[src/rtl/mem_stage_pkg.sv]
// Shared types and constants for the memory-access pipeline stage.
package mem_stage_pkg;

  // Access size encodings as carried on in_size.
  typedef enum logic [1:0] {
    SZ_BYTE = 2'b00,
    SZ_HALF = 2'b01,
    SZ_WORD = 2'b10,
    SZ_RSVD = 2'b11
  } size_e;

  // Stage controller states.
  typedef enum logic {
    ST_IDLE = 1'b0,
    ST_BUSY = 1'b1
  } state_e;

  // MEM/WB register contents consumed by wb_stage.
  typedef struct packed {
    logic        reg_write;
    logic        mem_to_reg;
    logic [4:0]  dest_reg;
    logic [31:0] alu_result;
    logic [31:0] mem_data;
  } wb_t;

  // Copy of the accepted memory op, held stable for the whole bus access.
  typedef struct packed {
    logic        we;
    logic        reg_write;
    logic        mem_to_reg;
    logic        is_unsigned;
    size_e       size;
    logic [4:0]  dest_reg;
    logic [31:0] alu_result;
    logic [31:0] store_data;
  } mem_req_t;

  // A bubble writes nothing back and carries no data.
  localparam wb_t      WB_BUBBLE = '0;
  localparam mem_req_t REQ_IDLE  = '0;

  // A memory op that must not reach the bus: conflicting direction,
  // reserved size, or an address not aligned to the access size.
  function automatic logic is_illegal(input logic rd, input logic wr,
                                      input size_e size, input logic [1:0] addr_lo);
    logic bad;
    bad = rd & wr;
    case (size)
      SZ_HALF: bad = bad | addr_lo[0];
      SZ_WORD: bad = bad | (|addr_lo);
      SZ_RSVD: bad = 1'b1;
      default: bad = bad;
    endcase
    return bad;
  endfunction

endpackage

[src/rtl/mem_stage_if.sv]
// Data-memory bus: request held until a one-cycle ack pulse.
interface mem_stage_if #(
  parameter int ADDR_W = 32
);
  logic              dmem_req;
  logic              dmem_we;
  logic [ADDR_W-1:0] dmem_addr;
  logic [3:0]        dmem_be;
  logic [31:0]       dmem_wdata;
  logic              dmem_ack;
  logic [31:0]       dmem_rdata;

  // The pipeline stage initiates accesses.
  modport master (
    output dmem_req, dmem_we, dmem_addr, dmem_be, dmem_wdata,
    input  dmem_ack, dmem_rdata
  );

  // The memory responds.
  modport slave (
    input  dmem_req, dmem_we, dmem_addr, dmem_be, dmem_wdata,
    output dmem_ack, dmem_rdata
  );
endinterface

[src/rtl/mem_lane_align.sv]
// Byte-lane steering: store enables/replication and load extract/extend.
module mem_lane_align
  import mem_stage_pkg::*;
(
  input  logic [1:0]  addr_lo,
  input  size_e       size,
  input  logic        is_unsigned,
  input  logic [31:0] store_data,
  input  logic [31:0] rdata,
  output logic [3:0]  be,
  output logic [31:0] wdata,
  output logic [31:0] load_data
);

  logic [31:0] lane;

  // Lane selection by low address bits, then size-dependent shaping.
  always_comb begin
    // NOTE: every output gets a default first so no path leaves it unassigned (no latch).
    be        = '0;
    wdata     = '0;
    load_data = '0;
    lane      = rdata >> {addr_lo, 3'b000};
    case (size)
      SZ_BYTE: begin
        be        = 4'b0001 << addr_lo;
        wdata     = {4{store_data[7:0]}};
        load_data = {{24{~is_unsigned & lane[7]}}, lane[7:0]};
      end
      SZ_HALF: begin
        be        = 4'b0011 << addr_lo;
        wdata     = {2{store_data[15:0]}};
        load_data = {{16{~is_unsigned & lane[15]}}, lane[15:0]};
      end
      SZ_WORD: begin
        be        = 4'b1111;
        wdata     = store_data;
        load_data = lane;
      end
      default: begin
        be        = '0;
        wdata     = '0;
        load_data = '0;
      end
    endcase
  end

endmodule

[src/rtl/mem_stage.sv]
// Memory-access pipeline stage: runs loads/stores on the data bus, stalls
// upstream while an access is outstanding, registers the MEM/WB fields.
module mem_stage
  import mem_stage_pkg::*;
#(
  parameter int ADDR_W = 32
) (
  input  logic        clk,
  input  logic        rst_n,
  input  logic        in_valid,
  input  logic        in_reg_write,
  input  logic        in_mem_to_reg,
  input  logic        in_mem_read,
  input  logic        in_mem_write,
  input  logic [1:0]  in_size,
  input  logic        in_unsigned,
  input  logic [4:0]  in_dest_reg,
  input  logic [31:0] in_alu_result,
  input  logic [31:0] in_store_data,
  output logic        stall,
  mem_stage_if.master dmem,
  output logic        wb_reg_write,
  output logic        wb_mem_to_reg,
  output logic [4:0]  wb_dest_reg,
  output logic [31:0] wb_alu_result,
  output logic [31:0] wb_mem_data,
  output logic        misalign_err
);

  state_e   state_q, state_d;
  mem_req_t req_q, req_d;
  wb_t      wb_q, wb_d;
  logic     misalign_q, misalign_d;
  logic     stall_c;

  logic        mem_op;
  logic        illegal;
  logic        busy;
  logic [3:0]  lane_be;
  logic [31:0] lane_wdata;
  logic [31:0] lane_load;

  assign mem_op  = in_valid & (in_mem_read | in_mem_write);
  assign illegal = is_illegal(in_mem_read, in_mem_write, size_e'(in_size), in_alu_result[1:0]);
  assign busy    = (state_q == ST_BUSY);

  // Lane steering always works from the latched copy so the bus stays stable.
  mem_lane_align u_align (
    .addr_lo     (req_q.alu_result[1:0]),
    .size        (req_q.size),
    .is_unsigned (req_q.is_unsigned),
    .store_data  (req_q.store_data),
    .rdata       (dmem.dmem_rdata),
    .be          (lane_be),
    .wdata       (lane_wdata),
    .load_data   (lane_load)
  );

  // Next-state, latch capture and MEM/WB next values.
  always_comb begin
    state_d    = state_q;
    req_d      = req_q;
    wb_d       = WB_BUBBLE;
    misalign_d = 1'b0;
    stall_c    = 1'b0;
    case (state_q)
      ST_IDLE: begin
        if (mem_op && illegal) begin
          misalign_d = 1'b1;
        end else if (mem_op) begin
          req_d.we          = in_mem_write;
          req_d.reg_write   = in_reg_write;
          req_d.mem_to_reg  = in_mem_to_reg;
          req_d.is_unsigned = in_unsigned;
          req_d.size        = size_e'(in_size);
          req_d.dest_reg    = in_dest_reg;
          req_d.alu_result  = in_alu_result;
          req_d.store_data  = in_store_data;
          state_d           = ST_BUSY;
          stall_c           = 1'b1;
        end else begin
          wb_d.reg_write  = in_valid & in_reg_write;
          wb_d.mem_to_reg = in_mem_to_reg;
          wb_d.dest_reg   = in_dest_reg;
          wb_d.alu_result = in_alu_result;
          wb_d.mem_data   = '0;
        end
      end
      ST_BUSY: begin
        if (dmem.dmem_ack) begin
          wb_d.reg_write  = req_q.reg_write;
          wb_d.mem_to_reg = req_q.mem_to_reg;
          wb_d.dest_reg   = req_q.dest_reg;
          wb_d.alu_result = req_q.alu_result;
          wb_d.mem_data   = req_q.we ? 32'h0 : lane_load;
          state_d         = ST_IDLE;
        end else begin
          stall_c = 1'b1;
        end
      end
      default: state_d = ST_IDLE;
    endcase
  end

  // State register; reset abandons any outstanding access.
  always_ff @(posedge clk or negedge rst_n) begin
    // NOTE: sequential state uses non-blocking assignments so all flops update together.
    if (!rst_n) state_q <= ST_IDLE;
    else        state_q <= state_d;
  end

  // Latched request, MEM/WB fields and error pulse.
  always_ff @(posedge clk or negedge rst_n) begin
    if (!rst_n) begin
      req_q      <= REQ_IDLE;
      wb_q       <= WB_BUBBLE;
      misalign_q <= 1'b0;
    end else begin
      req_q      <= req_d;
      wb_q       <= wb_d;
      misalign_q <= misalign_d;
    end
  end

  // Stall is combinational; held low while reset is asserted.
  assign stall = rst_n & stall_c;

  // Bus outputs are zero outside BUSY; write-only fields are zero for loads.
  assign dmem.dmem_req   = busy;
  assign dmem.dmem_we    = busy & req_q.we;
  assign dmem.dmem_addr  = busy ? {req_q.alu_result[ADDR_W-1:2], 2'b00} : '0;
  assign dmem.dmem_be    = (busy & req_q.we) ? lane_be : 4'b0000;
  assign dmem.dmem_wdata = (busy & req_q.we) ? lane_wdata : 32'h0;

  assign wb_reg_write  = wb_q.reg_write;
  assign wb_mem_to_reg = wb_q.mem_to_reg;
  assign wb_dest_reg   = wb_q.dest_reg;
  assign wb_alu_result = wb_q.alu_result;
  assign wb_mem_data   = wb_q.mem_data;
  assign misalign_err  = misalign_q;

endmodule
[src/flat_wrapper.sv]
// flat-port wrapper written by rule: the top's interface ports become plain ports
module mem_stage_flat import mem_stage_pkg::*;
#(
  parameter int ADDR_W = 32
)
  (clk, rst_n, in_valid, in_reg_write, in_mem_to_reg, in_mem_read, in_mem_write, in_size, in_unsigned, in_dest_reg, in_alu_result, in_store_data, stall, wb_reg_write, wb_mem_to_reg, wb_dest_reg, wb_alu_result, wb_mem_data, misalign_err, dmem_dmem_req, dmem_dmem_we, dmem_dmem_addr, dmem_dmem_be, dmem_dmem_wdata, dmem_dmem_ack, dmem_dmem_rdata);
  mem_stage_if #(.ADDR_W(ADDR_W)) dmem_i ();
  input  logic clk;
  input  logic rst_n;
  input  logic in_valid;
  input  logic in_reg_write;
  input  logic in_mem_to_reg;
  input  logic in_mem_read;
  input  logic in_mem_write;
  input  logic [1:0] in_size;
  input  logic in_unsigned;
  input  logic [4:0] in_dest_reg;
  input  logic [31:0] in_alu_result;
  input  logic [31:0] in_store_data;
  output logic stall;
  output logic wb_reg_write;
  output logic wb_mem_to_reg;
  output logic [4:0] wb_dest_reg;
  output logic [31:0] wb_alu_result;
  output logic [31:0] wb_mem_data;
  output logic misalign_err;
  output wire logic [$bits(dmem_i.dmem_req)-1:0] dmem_dmem_req;
  output wire logic [$bits(dmem_i.dmem_we)-1:0] dmem_dmem_we;
  output wire logic [$bits(dmem_i.dmem_addr)-1:0] dmem_dmem_addr;
  output wire logic [$bits(dmem_i.dmem_be)-1:0] dmem_dmem_be;
  output wire logic [$bits(dmem_i.dmem_wdata)-1:0] dmem_dmem_wdata;
  input wire logic [$bits(dmem_i.dmem_ack)-1:0] dmem_dmem_ack;
  input wire logic [$bits(dmem_i.dmem_rdata)-1:0] dmem_dmem_rdata;
  assign dmem_dmem_req = dmem_i.dmem_req;
  assign dmem_dmem_we = dmem_i.dmem_we;
  assign dmem_dmem_addr = dmem_i.dmem_addr;
  assign dmem_dmem_be = dmem_i.dmem_be;
  assign dmem_dmem_wdata = dmem_i.dmem_wdata;
  assign dmem_i.dmem_ack = dmem_dmem_ack;
  assign dmem_i.dmem_rdata = dmem_dmem_rdata;
  mem_stage #(.ADDR_W(ADDR_W)) u_core (.clk(clk), .rst_n(rst_n), .in_valid(in_valid), .in_reg_write(in_reg_write), .in_mem_to_reg(in_mem_to_reg), .in_mem_read(in_mem_read), .in_mem_write(in_mem_write), .in_size(in_size), .in_unsigned(in_unsigned), .in_dest_reg(in_dest_reg), .in_alu_result(in_alu_result), .in_store_data(in_store_data), .stall(stall), .dmem(dmem_i), .wb_reg_write(wb_reg_write), .wb_mem_to_reg(wb_mem_to_reg), .wb_dest_reg(wb_dest_reg), .wb_alu_result(wb_alu_result), .wb_mem_data(wb_mem_data), .misalign_err(misalign_err));
endmodule
[config.mk]
export PLATFORM = ihp-sg13g2
export DESIGN_NAME = mem_stage_flat
export DESIGN_NICKNAME = d
export VERILOG_FILES = /design/src/rtl/mem_stage_pkg.sv /design/src/rtl/mem_stage_if.sv /design/src/rtl/mem_lane_align.sv /design/src/rtl/mem_stage.sv /design/src/flat_wrapper.sv
export SDC_FILE = /design/constraint.sdc
export NUM_CORES = 1
export LEC_CHECK = 0
export BUFFER_PORTS_ARGS = -buffer_cell sg13g2_buf_2
export CORE_MARGIN = 24
export CORE_UTILIZATION = 50
export CTS_CLUSTER_DIAMETER = 200
export DETAILED_ROUTE_END_ITERATION = 12
export GPL_ROUTABILITY_DRIVEN = 0
export GPL_TIMING_DRIVEN = 0
export MAX_ROUTING_LAYER = Metal4
export PLACE_DENSITY = 0.79
export RECOVER_POWER = 50
export SYNTH_ARGS = -nofsm -noshare
export SYNTH_HDL_FRONTEND = slang
export SYNTH_HIERARCHICAL = 1
export SYNTH_SLANG_ARGS = --single-unit
[constraint.sdc]
create_clock -name clk -period 2.2 [get_ports clk]
set_input_delay 0.44 -clock clk [delete_from_list [all_inputs] [get_ports clk]]
set_output_delay 0.44 -clock clk [all_outputs]
set_load 0.02 [all_outputs]
### Yosys cells after proc, flatten, opt, wreduce, memory -nomap -nowiden

Cells that the tools add are included.

* flip-flop bits (word level): 148
* bits in latches: 0
* memory bits (writable): 0
* ROM bits: 0
* input port bits: 112
* output and inout port bits: 143
* word-level logic and storage cells: 58
* memories: 0

* add/subtract/negate cells: 0
* multipliers: 0
* divide/modulo/power cells: 0
* $lt $le $gt $ge: 0
* equality and inequality tests: 5
* shift-type cells: 3
* muxes and demuxes: 18
* bitwise logic cells: 13
* reductions and logical operators: 4

Operators by type and width (number)
* $mux 71: 3
* $pmux 32 s3: 2
* $pmux 71 s2: 1
* $mux 32: 3
* $shr 32x5->32: 1
* $pmux 4 s3: 1
* $and 1x1->1: 7
* $eq 2x2->1 const B: 3
* $mux 1: 5
* $eq 2x1->1 const B: 2
* $mux 4: 1
* $shl 1x2->4 const A: 1
* $shl 2x2->4 const A: 1
* $not 1->1: 3
* $or 1x1->1: 3
* $pmux 1 s3: 1
* $reduce_and 3->1: 1
* $logic_not 2->1: 1
* $pmux 1 s2: 1
* $reduce_or 2->1: 1
* $logic_and 1x1->1: 1

### Depth between registers and ports, before layout

Gate-level depths: netlist of the first run.

* depth after elaboration: 7
* depth in mapped cells: 7
* mapped depth without buffers: 5

### Cells and area by module

Netlist of the first run, hierarchy kept.

Modules (own cells, without submodules)
* mem_stage: instances 1, cells each 490, area an instance 10899.1 µm², seq. area each 7250.3 µm²
* mem_lane_align: instances 1, cells each 191, area an instance 2143.8 µm², seq. area each 0.0 µm²

### Worst setup path before layout of the first run

No wires, ideal clock.

* path kind: input to output
* start point: in in_size[1]
* end point: out stall
* arrival: 1.109 ns
* required time: 1.760 ns
* setup slack: 0.651 ns
* stages: 6
* buffers on the path: 3
* path through: o21ai_1 -> nand4_1 -> buf_4 -> buf_8 -> buf_8 -> a21oi_1

* longest elaborated chain between the ends: 6
* elaborated cells between the ends (all ways): 8
* classes of those cells: eq/ne (3); mux (3); bitwise (1); reduce/logical (1)

RTL lines
* start: declaration: RTL line flat_wrapper.sv:15 `input logic [1:0] in_size;`
* $eq 2x2->1 / $eq 2x1->1 (equally long branches): RTL line mem_stage_pkg.sv:49 `case (size)`
* $pmux 1 s3 *: RTL line mem_stage_pkg.sv:49
* $logic_and 1x1->1 *: RTL line mem_stage.sv:68 `if (mem_op && illegal) begin`
* $mux 1 *: RTL line mem_stage.sv:68
* $pmux 1 s2 *: RTL line mem_stage.sv:66 `case (state_q)`
* $and 1x1->1 *: RTL line mem_stage.sv:126 `assign stall = rst_n & stall_c;`
* end: declaration: RTL line flat_wrapper.sv:20 `output logic stall;`

Every way passes the cells marked *; elsewhere a longest branch is shown, timed or not.

### Final worst setup path of the first run

* start point: reg u_core/req_q[69] in the netlist's numbering
* end point: out dmem_dmem_wdata[15]

* longest elaborated chain between the ends: 3
* elaborated cells between the ends (all ways): 5
* classes of those cells: eq/ne (2); mux (2); reduce/logical (1)

RTL lines
* start: declaration: RTL line mem_stage.sv:31 `mem_req_t req_q, req_d;`
* start signal: assignment: RTL line mem_stage.sv:119 `req_q <= req_d;`
* $eq 2x2->1, or another cell as far along: RTL line mem_lane_align.sv:24 `case (size)`
* $pmux 32 s3 *: RTL line mem_lane_align.sv:24
* named net u_core.lane_wdata[15]: RTL line mem_stage.sv:40 `logic [31:0] lane_wdata;`
* $mux 32 *: RTL line mem_stage.sv:133 `assign dmem.dmem_wdata = (busy & req_q.we) ? lane_wdata : 32'h0;`
* end: declaration: RTL line flat_wrapper.sv:31 `output wire logic [$bits(dmem_i.dmem_wdata)-1:0] dmem_dmem_wdata;`

Mark *: on every way through the listed nets, which the timed path passes. The rest lies on a longest branch.

==> results of run 1 <==
==> routing by layer <==
layer | vias up | global-route usage [%]
Metal5 | - | -
Metal4 | 0 | 0.1580
Metal2 | 2828 | 24.42
Metal1 | 3114 | -
Metal3 | 162 | 17.52
==> power by group through the flow <==
stage	sequential (mW)	combinational (mW)	clock, mW
6_report	4.56	1.82	3.12
5_1_grt	4.60	1.98	3.27
4_1_cts	4.56	1.83	3.14
3_5_place_dp	4.58	1.80	0
3_3_place_gp	4.58	1.68	0
2_1_floorplan	4.56	1.16	0
==> timing repair <==
action / 4_1_cts / 5_1_grt
pin swaps: 1 / 0
setup buffers: 2 / 0
endpoints found under the setup margin: 21 / 18
resized for setup: 5 / 10
==> worst paths after layout <==
check / startpoint / endpoint / slack, ns / cells past startpoint
worst max register to register: u_core/dmem.dmem_req / u_core/req_q[47] / 0.68 / 9
worst min register to register: u_core/req_q[72] / u_core/wb_mem_to_reg / 0.27 / 2
min in group asynchronous: rst_n / u_core/req_q[28] / 0.65 / 3
max in group asynchronous: rst_n / u_core/wb_mem_data[17] / 0.74 / 6
worst max-delay path: u_core/req_q[69] / dmem_dmem_wdata[15] / 0.13 / 10
worst min-delay path: in_reg_write / u_core/wb_reg_write / 0.24 / 3
==> final cells by class <==
class / count / area, um2
clock buffers: 49 / 1504
flip-flops and latches: 148 / 7252
clock inverters: 12 / 65.32
inverters: 51 / 277.6
tie cells: 2 / 14.52
fillers: 1236 / 8339
repair buffers: 320 / 2680
multi-input cells: 433 / 4895
plain buffers: 48 / 577.0
==> kinds of logic (layout without fill, tap and decap cells) <==
| logic type | count (synthesis) | after routing | synth area share, % |
|---|---|---|---|
| AO/OA/AOI/OAI | 111 | 111 | 8.924 |
| buffers and inverters | 99 | 480 | 6.803 |
| flip-flops | 148 | 148 | 55.59 |
| other | 1 | 2 | 0.05564 |
| XOR/XNOR | 3 | 3 | 0.3339 |
| AND/OR/NAND/NOR | 219 | 219 | 14.37 |
| multiplexers | 100 | 100 | 13.92 |
==> through the flow <==
stage / instances / utilization, % / hold WS [ns]
after global routing: 1063 / 67.43 / 0.2086
after global placement: 934 / 59.90 / 0.2648
after floorplan: 682 / - / 0.2602
after detailed placement: 1000 / 61.77 / 0.2753
after CTS: 1063 / 67.99 / 0.2211
final: 1063 / 67.43 / 0.2443
==> worst max-delay path: cells and delay by family (launching register included) <==
family / cells / cell delay (ns)
compound gates: 2 / 0.20
buf+inv: 6 / 0.70
flops: 1 / 0.22
simple gates: 2 / 0.15
==> cells in the final DEF (no fill, tap or decap), types with 23 or more instances in the layout <==
master / Yosys / final
nand2_1: 76 / 76
buf_1: 19 / 154
buf_2: 12 / 199
buf_8: 6 / 39
o21ai_1: 46 / 46
mux2_1: 99 / 99
dfrbpq_1: 148 / 147
a21o_1: 32 / 32
inv_1: 51 / 63
and2_1: 111 / 111
a22oi_1: 23 / 23
==> flow_metrics.tcl, run 1 <==
set metrics [dict create \
    max_freq_mhz 484.2 \
    powerDensity_nw_per_um2 550.0 \
    synth-main-ff-cell "dfrbpq_1" \
    design.core.area_um2 25600 \
    htree_levels 5 \
    path_cells "buf_16 > buf_16 > buf_2 > buf_1 > buf_4 > nand2_1 > a21oi_1 > a21o_1 > and2_1 > buf_2" \
    slew_violations 0 \
    power.share.sequential_pct 48.0 \
    track_usage_pct 14.33 \
    clkSlewWorstSetupHoldPaths_ns 0.03 \
    synth_cell_types 29 \
    die_area_um2 43900 \
    ctsHoldBuffers 0 \
    syn_area_um2 13040 \
    yosysWarnings 5 \
    initial_utilization_pct 50.94 \
    die-width_um 209.5 \
    grt_pass1_vias 6498 \
    place_ws_ns 0.1787 \
    synthToLayoutAreaGrowth_pct 32.37 \
    hold_path.class "in2reg" \
    nets 1165 \
    yosysTopAreaCellShare_pct 55.59 \
    metal2_length_mm 17.55 \
    comb_power_share_pct 19.2 \
    relSlewSlack_pct 87.18 \
    cts.sinks 148 \
    largest_register "u_core/req_q" \
    detail-route-antenna-nets 0 \
    crit_required_ns 1.76 \
    cts_buffers 49 \
    synth_top_cells_by_count "dfrbpq_1, and2_1, mux2_1" \
    drt-initial-drc-count 350 \
    first_pass_iters 5 \
    worst-path-max-fanout 8 \
    avgSynthCellArea_um2 19.15 \
    wl_metal3_mm 16.29 \
    cts_max_path_buffers 3 \
    power.switching_mw 2.087 \
    slowest_delay_ns 0.22 \
    finalSetupViolCount 0 \
    setup_ws_ns 0.1346 \
    p_sw_share_pct 21.98 \
    pin_count 255 \
    period_minus_slack_ns 2.065 \
    tapCellCount 0 \
    ys_seq_area_share_pct 55.59 \
    antenna_cells 0 \
    clkPwrFrac_pct 32.8 \
    layout-drive-gt1-share_pct 25.49 \
    ys_ff_latch 148 \
    p_int_mw 7.408 \
    yosysTopAreaCell "dfrbpq_1" \
    wl_per_cell_um 32.61 \
    drc 0 \
    route.metal4.wl_um 830 \
    insertion_delay_ns 0.37 \
    drv_fanout 1 \
    setup_tns_ns 0 \
    dr_total_vias 6104 \
    fin_skew_ns 0.009704 \
    synth_cells 681 \
    clock_tree.root_cell "buf_8" \
    vias_per_cell 5.742 \
    io_buffer_count 252 \
    finalPower_mw 9.496 \
    critPathSlowestCell "dfrbpq_1" \
    place_area_um2 15820 \
    post-route-cell-area_um2 17270 \
    crit_type "reg2out" \
    grt_antenna_before_repair 0 \
    grt_pass1_wl_mm 51.02 \
    wirelength_mm 34.67 \
    status "complete, but fails checks" \
    drv_cap 0 \
    tritoncts "done" \
    synth.most_common_cell "dfrbpq_1" \
    p_leak_nw 657.7 \
    fin_crit_sh_pct 93.88 \
    cp-end-kind "primary output" \
    die_y_um 209.5 \
    num_rows 42 \
    grt_max_degree 17 \
    failed_checks "fanout limit" \
    dp_hpwl_mm 27.63 \
    peakVddDrop_v 0.01338 \
    synth_area_leaders "dfrbpq_1, mux2_1, and2_1, nand2_1, o21ai_1" \
    largest_reg_flops 75 \
    grt_overflow 0 \
    finalHoldViolations 0 \
    worst-endpoint-arrival_ns 1.63 \
    worstMarginPinSlew_ns 0.3215 \
    top_layer "Metal4" \
    startpoint_type "register" \
    rsz0062_at_grt "no" \
]
(Power assumes the default switching activity.)
==> inputs of run 2 (changes only) <==
--- a/config.mk
+++ b/config.mk
@@ -7,13 +7,13 @@
 export LEC_CHECK = 0
 export BUFFER_PORTS_ARGS = -buffer_cell sg13g2_buf_2
 export CORE_MARGIN = 24
-export CORE_UTILIZATION = 50
+export CORE_UTILIZATION = 56
 export CTS_CLUSTER_DIAMETER = 200
 export DETAILED_ROUTE_END_ITERATION = 12
 export GPL_ROUTABILITY_DRIVEN = 0
 export GPL_TIMING_DRIVEN = 0
 export MAX_ROUTING_LAYER = Metal4
-export PLACE_DENSITY = 0.79
+export PLACE_DENSITY = 0.88
 export RECOVER_POWER = 50
 export SYNTH_ARGS = -nofsm -noshare
 export SYNTH_HDL_FRONTEND = slang
==> flow_metrics.tcl, run 2 (synthesis results as in run 1) <==
set metrics [dict create \
    max_freq_mhz 477.1 \
    design.core.area_um2 22430 \
    peakVddDrop_v 0.009752 \
    die-width_um 200.6 \
    slowest_delay_ns 0.21 \
    metal2_length_mm 17.94 \
    insertion_delay_ns 0.37 \
    wl_metal3_mm 15.82 \
    post-route-cell-area_um2 17310 \
    nets 1168 \
    setup_ws_ns 0.1040 \
    fin_skew_ns 0.005361 \
    path_cells "buf_16 > buf_16 > buf_2 > nor2_2 > buf_2 > buf_1 > a21o_1 > and2_1 > buf_2" \
    hold_start "in_reg_write" \
    stdcell_count 1066 \
    rsz0062_at_grt "no" \
    p_leak_nw 471.4 \
    drc 0 \
    io_buffer_count 252 \
    drv_cap 0 \
    rrSetupSlack_ns 0.63 \
    wl_per_cell_um 32.79 \
    path_common_cell "buf_2" \
    cts_max_path_buffers 3 \
    failed_checks "fanout limit" \
    crit_type "reg2out" \
    route.metal4.wl_mm 1.199 \
    min_to "u_core/wb_reg_write" \
    grt_pass1_vias 6470 \
    hold_slack_ns 0.2540 \
    grt_overflow 0 \
    place_ws_ns 0.1635 \
    largest_reg_flops 75 \
    startpoint_type "register" \
    worst-path-max-fanout 8 \
    wirelength_mm 34.96 \
    clock_tree.root_cell "buf_8" \
    finalHoldViolations 0 \
    vias_per_cell 5.790 \
    worst-endpoint-arrival_ns 1.66 \
    crit_required_ns 1.76 \
    die_y_um 200.6 \
    track_usage_pct 15.82 \
    antenna_cells 0 \
    htree_levels 5 \
    tapCellCount 0 \
    slew_violations 0 \
    status "complete, but fails checks" \
    period_minus_slack_ns 2.096 \
    first_pass_iters 4 \
    finalSetupViolCount 0 \
    initial_utilization_pct 58.15 \
    synthToLayoutAreaGrowth_pct 32.72 \
    powerDensity_nw_per_um2 549.9 \
    postLayoutCoreUtil_pct 77.17 \
    finalPower_mw 9.519 \
    rr_worst_depth 9 \
    worstMarginPinSlew_ns 0.3141 \
    holdPathStages 3 \
    mostFrequentLayoutCells "buf_2, dfrbpq_1, buf_1" \
    dr_total_vias 6172 \
    grt_antenna_before_repair 0 \
    regToRegStartpoint "u_core/dmem.dmem_req" \
    tritoncts "done" \
    drv_fanout 1 \
    critPathSlowestCell "dfrbpq_1" \
    clkSlewWorstSetupHoldPaths_ns 0.03 \
    drt-initial-drc-count 316 \
    detail-route-antenna-nets 0 \
    ctsHoldBuffers 0 \
    num_rows 39 \
    cts.sinks 148 \
    largest_register "u_core/req_q" \
    reg2reg_to "u_core/req_q[49]" \
    cp-end-kind "primary output" \
    final_common_cell "buf_2" \
    grt_max_degree 17 \
    setup_tns_ns 0 \
    pin_count 255 \
    place_area_um2 15830 \
    die_area_um2 40250 \
    fin_crit_sh_pct 95.27 \
    layout-drive-gt1-share_pct 27.11 \
    grt_pass1_wl_mm 50.55 \
    dp_cells 1002 \
    hold_path.class "in2reg" \
    relSlewSlack_pct 87.47 \
    dp_hpwl_mm 27.69 \
    cts_buffers 49 \
]
## run 2: where the power goes
group	switching [mW]	internal (mW)
combinational	0.919	0.911
sequential	0.232	4.33
clock	0.958	2.17
## run 2: routing by layer
| layer | global-route usage (%) | share of wire, % |
|---|---|---|
| Metal5 | - | 0 |
| Metal4 | 0.1779 | 3.4 |
| Metal3 | 18.12 | 45 |
| Metal2 | 28.53 | 51 |
## run 2: layout make-up
cell class                 count  area (um2)
inverter                      51       277.6
clock inverter                12       65.32
sequential                   148        7254
buffer                        48       578.8
multi-input combinational    433        4899
fill                         929        5120
clock buffer                  49        1504
timing repair buffer         323        2718
tie                            2       14.52
## run 2: worst max-delay path by stage
stage | startpoint | end | slack (ns) | cells past startpoint
2_1_floorplan | in_size[1] | stall | 0.65 | 6
3_3_place_gp | rst_n | stall | -0.58 | 4
3_5_place_dp | in_size[1] | stall | 0.16 | 9
4_1_cts | u_core/req_q[69] | dmem_dmem_wdata[11] | -0.00003 | 9
5_1_grt | u_core/req_q[69] | dmem_dmem_wdata[31] | 0.002 | 10
6_report | u_core/req_q[69] | dmem_dmem_wdata[11] | 0.10 | 9
## run 2: worst max-delay path: cells and delay by family (launching register included)
family | cells | cell delay (ns)
flops | 1 | 0.21
simple gates | 2 | 0.23
buf+inv | 6 | 0.71
compound gates | 1 | 0.15
## run 2: what timing repair did
| item | CTS | global route |
|---|---|---|
| pin swaps | 0 | 1 |
| resized for setup | 5 | 5 |
| setup buffers | 0 | 3 |
| endpoints found under the setup margin | 16 | 20 |
| gates cloned | 0 | 0 |
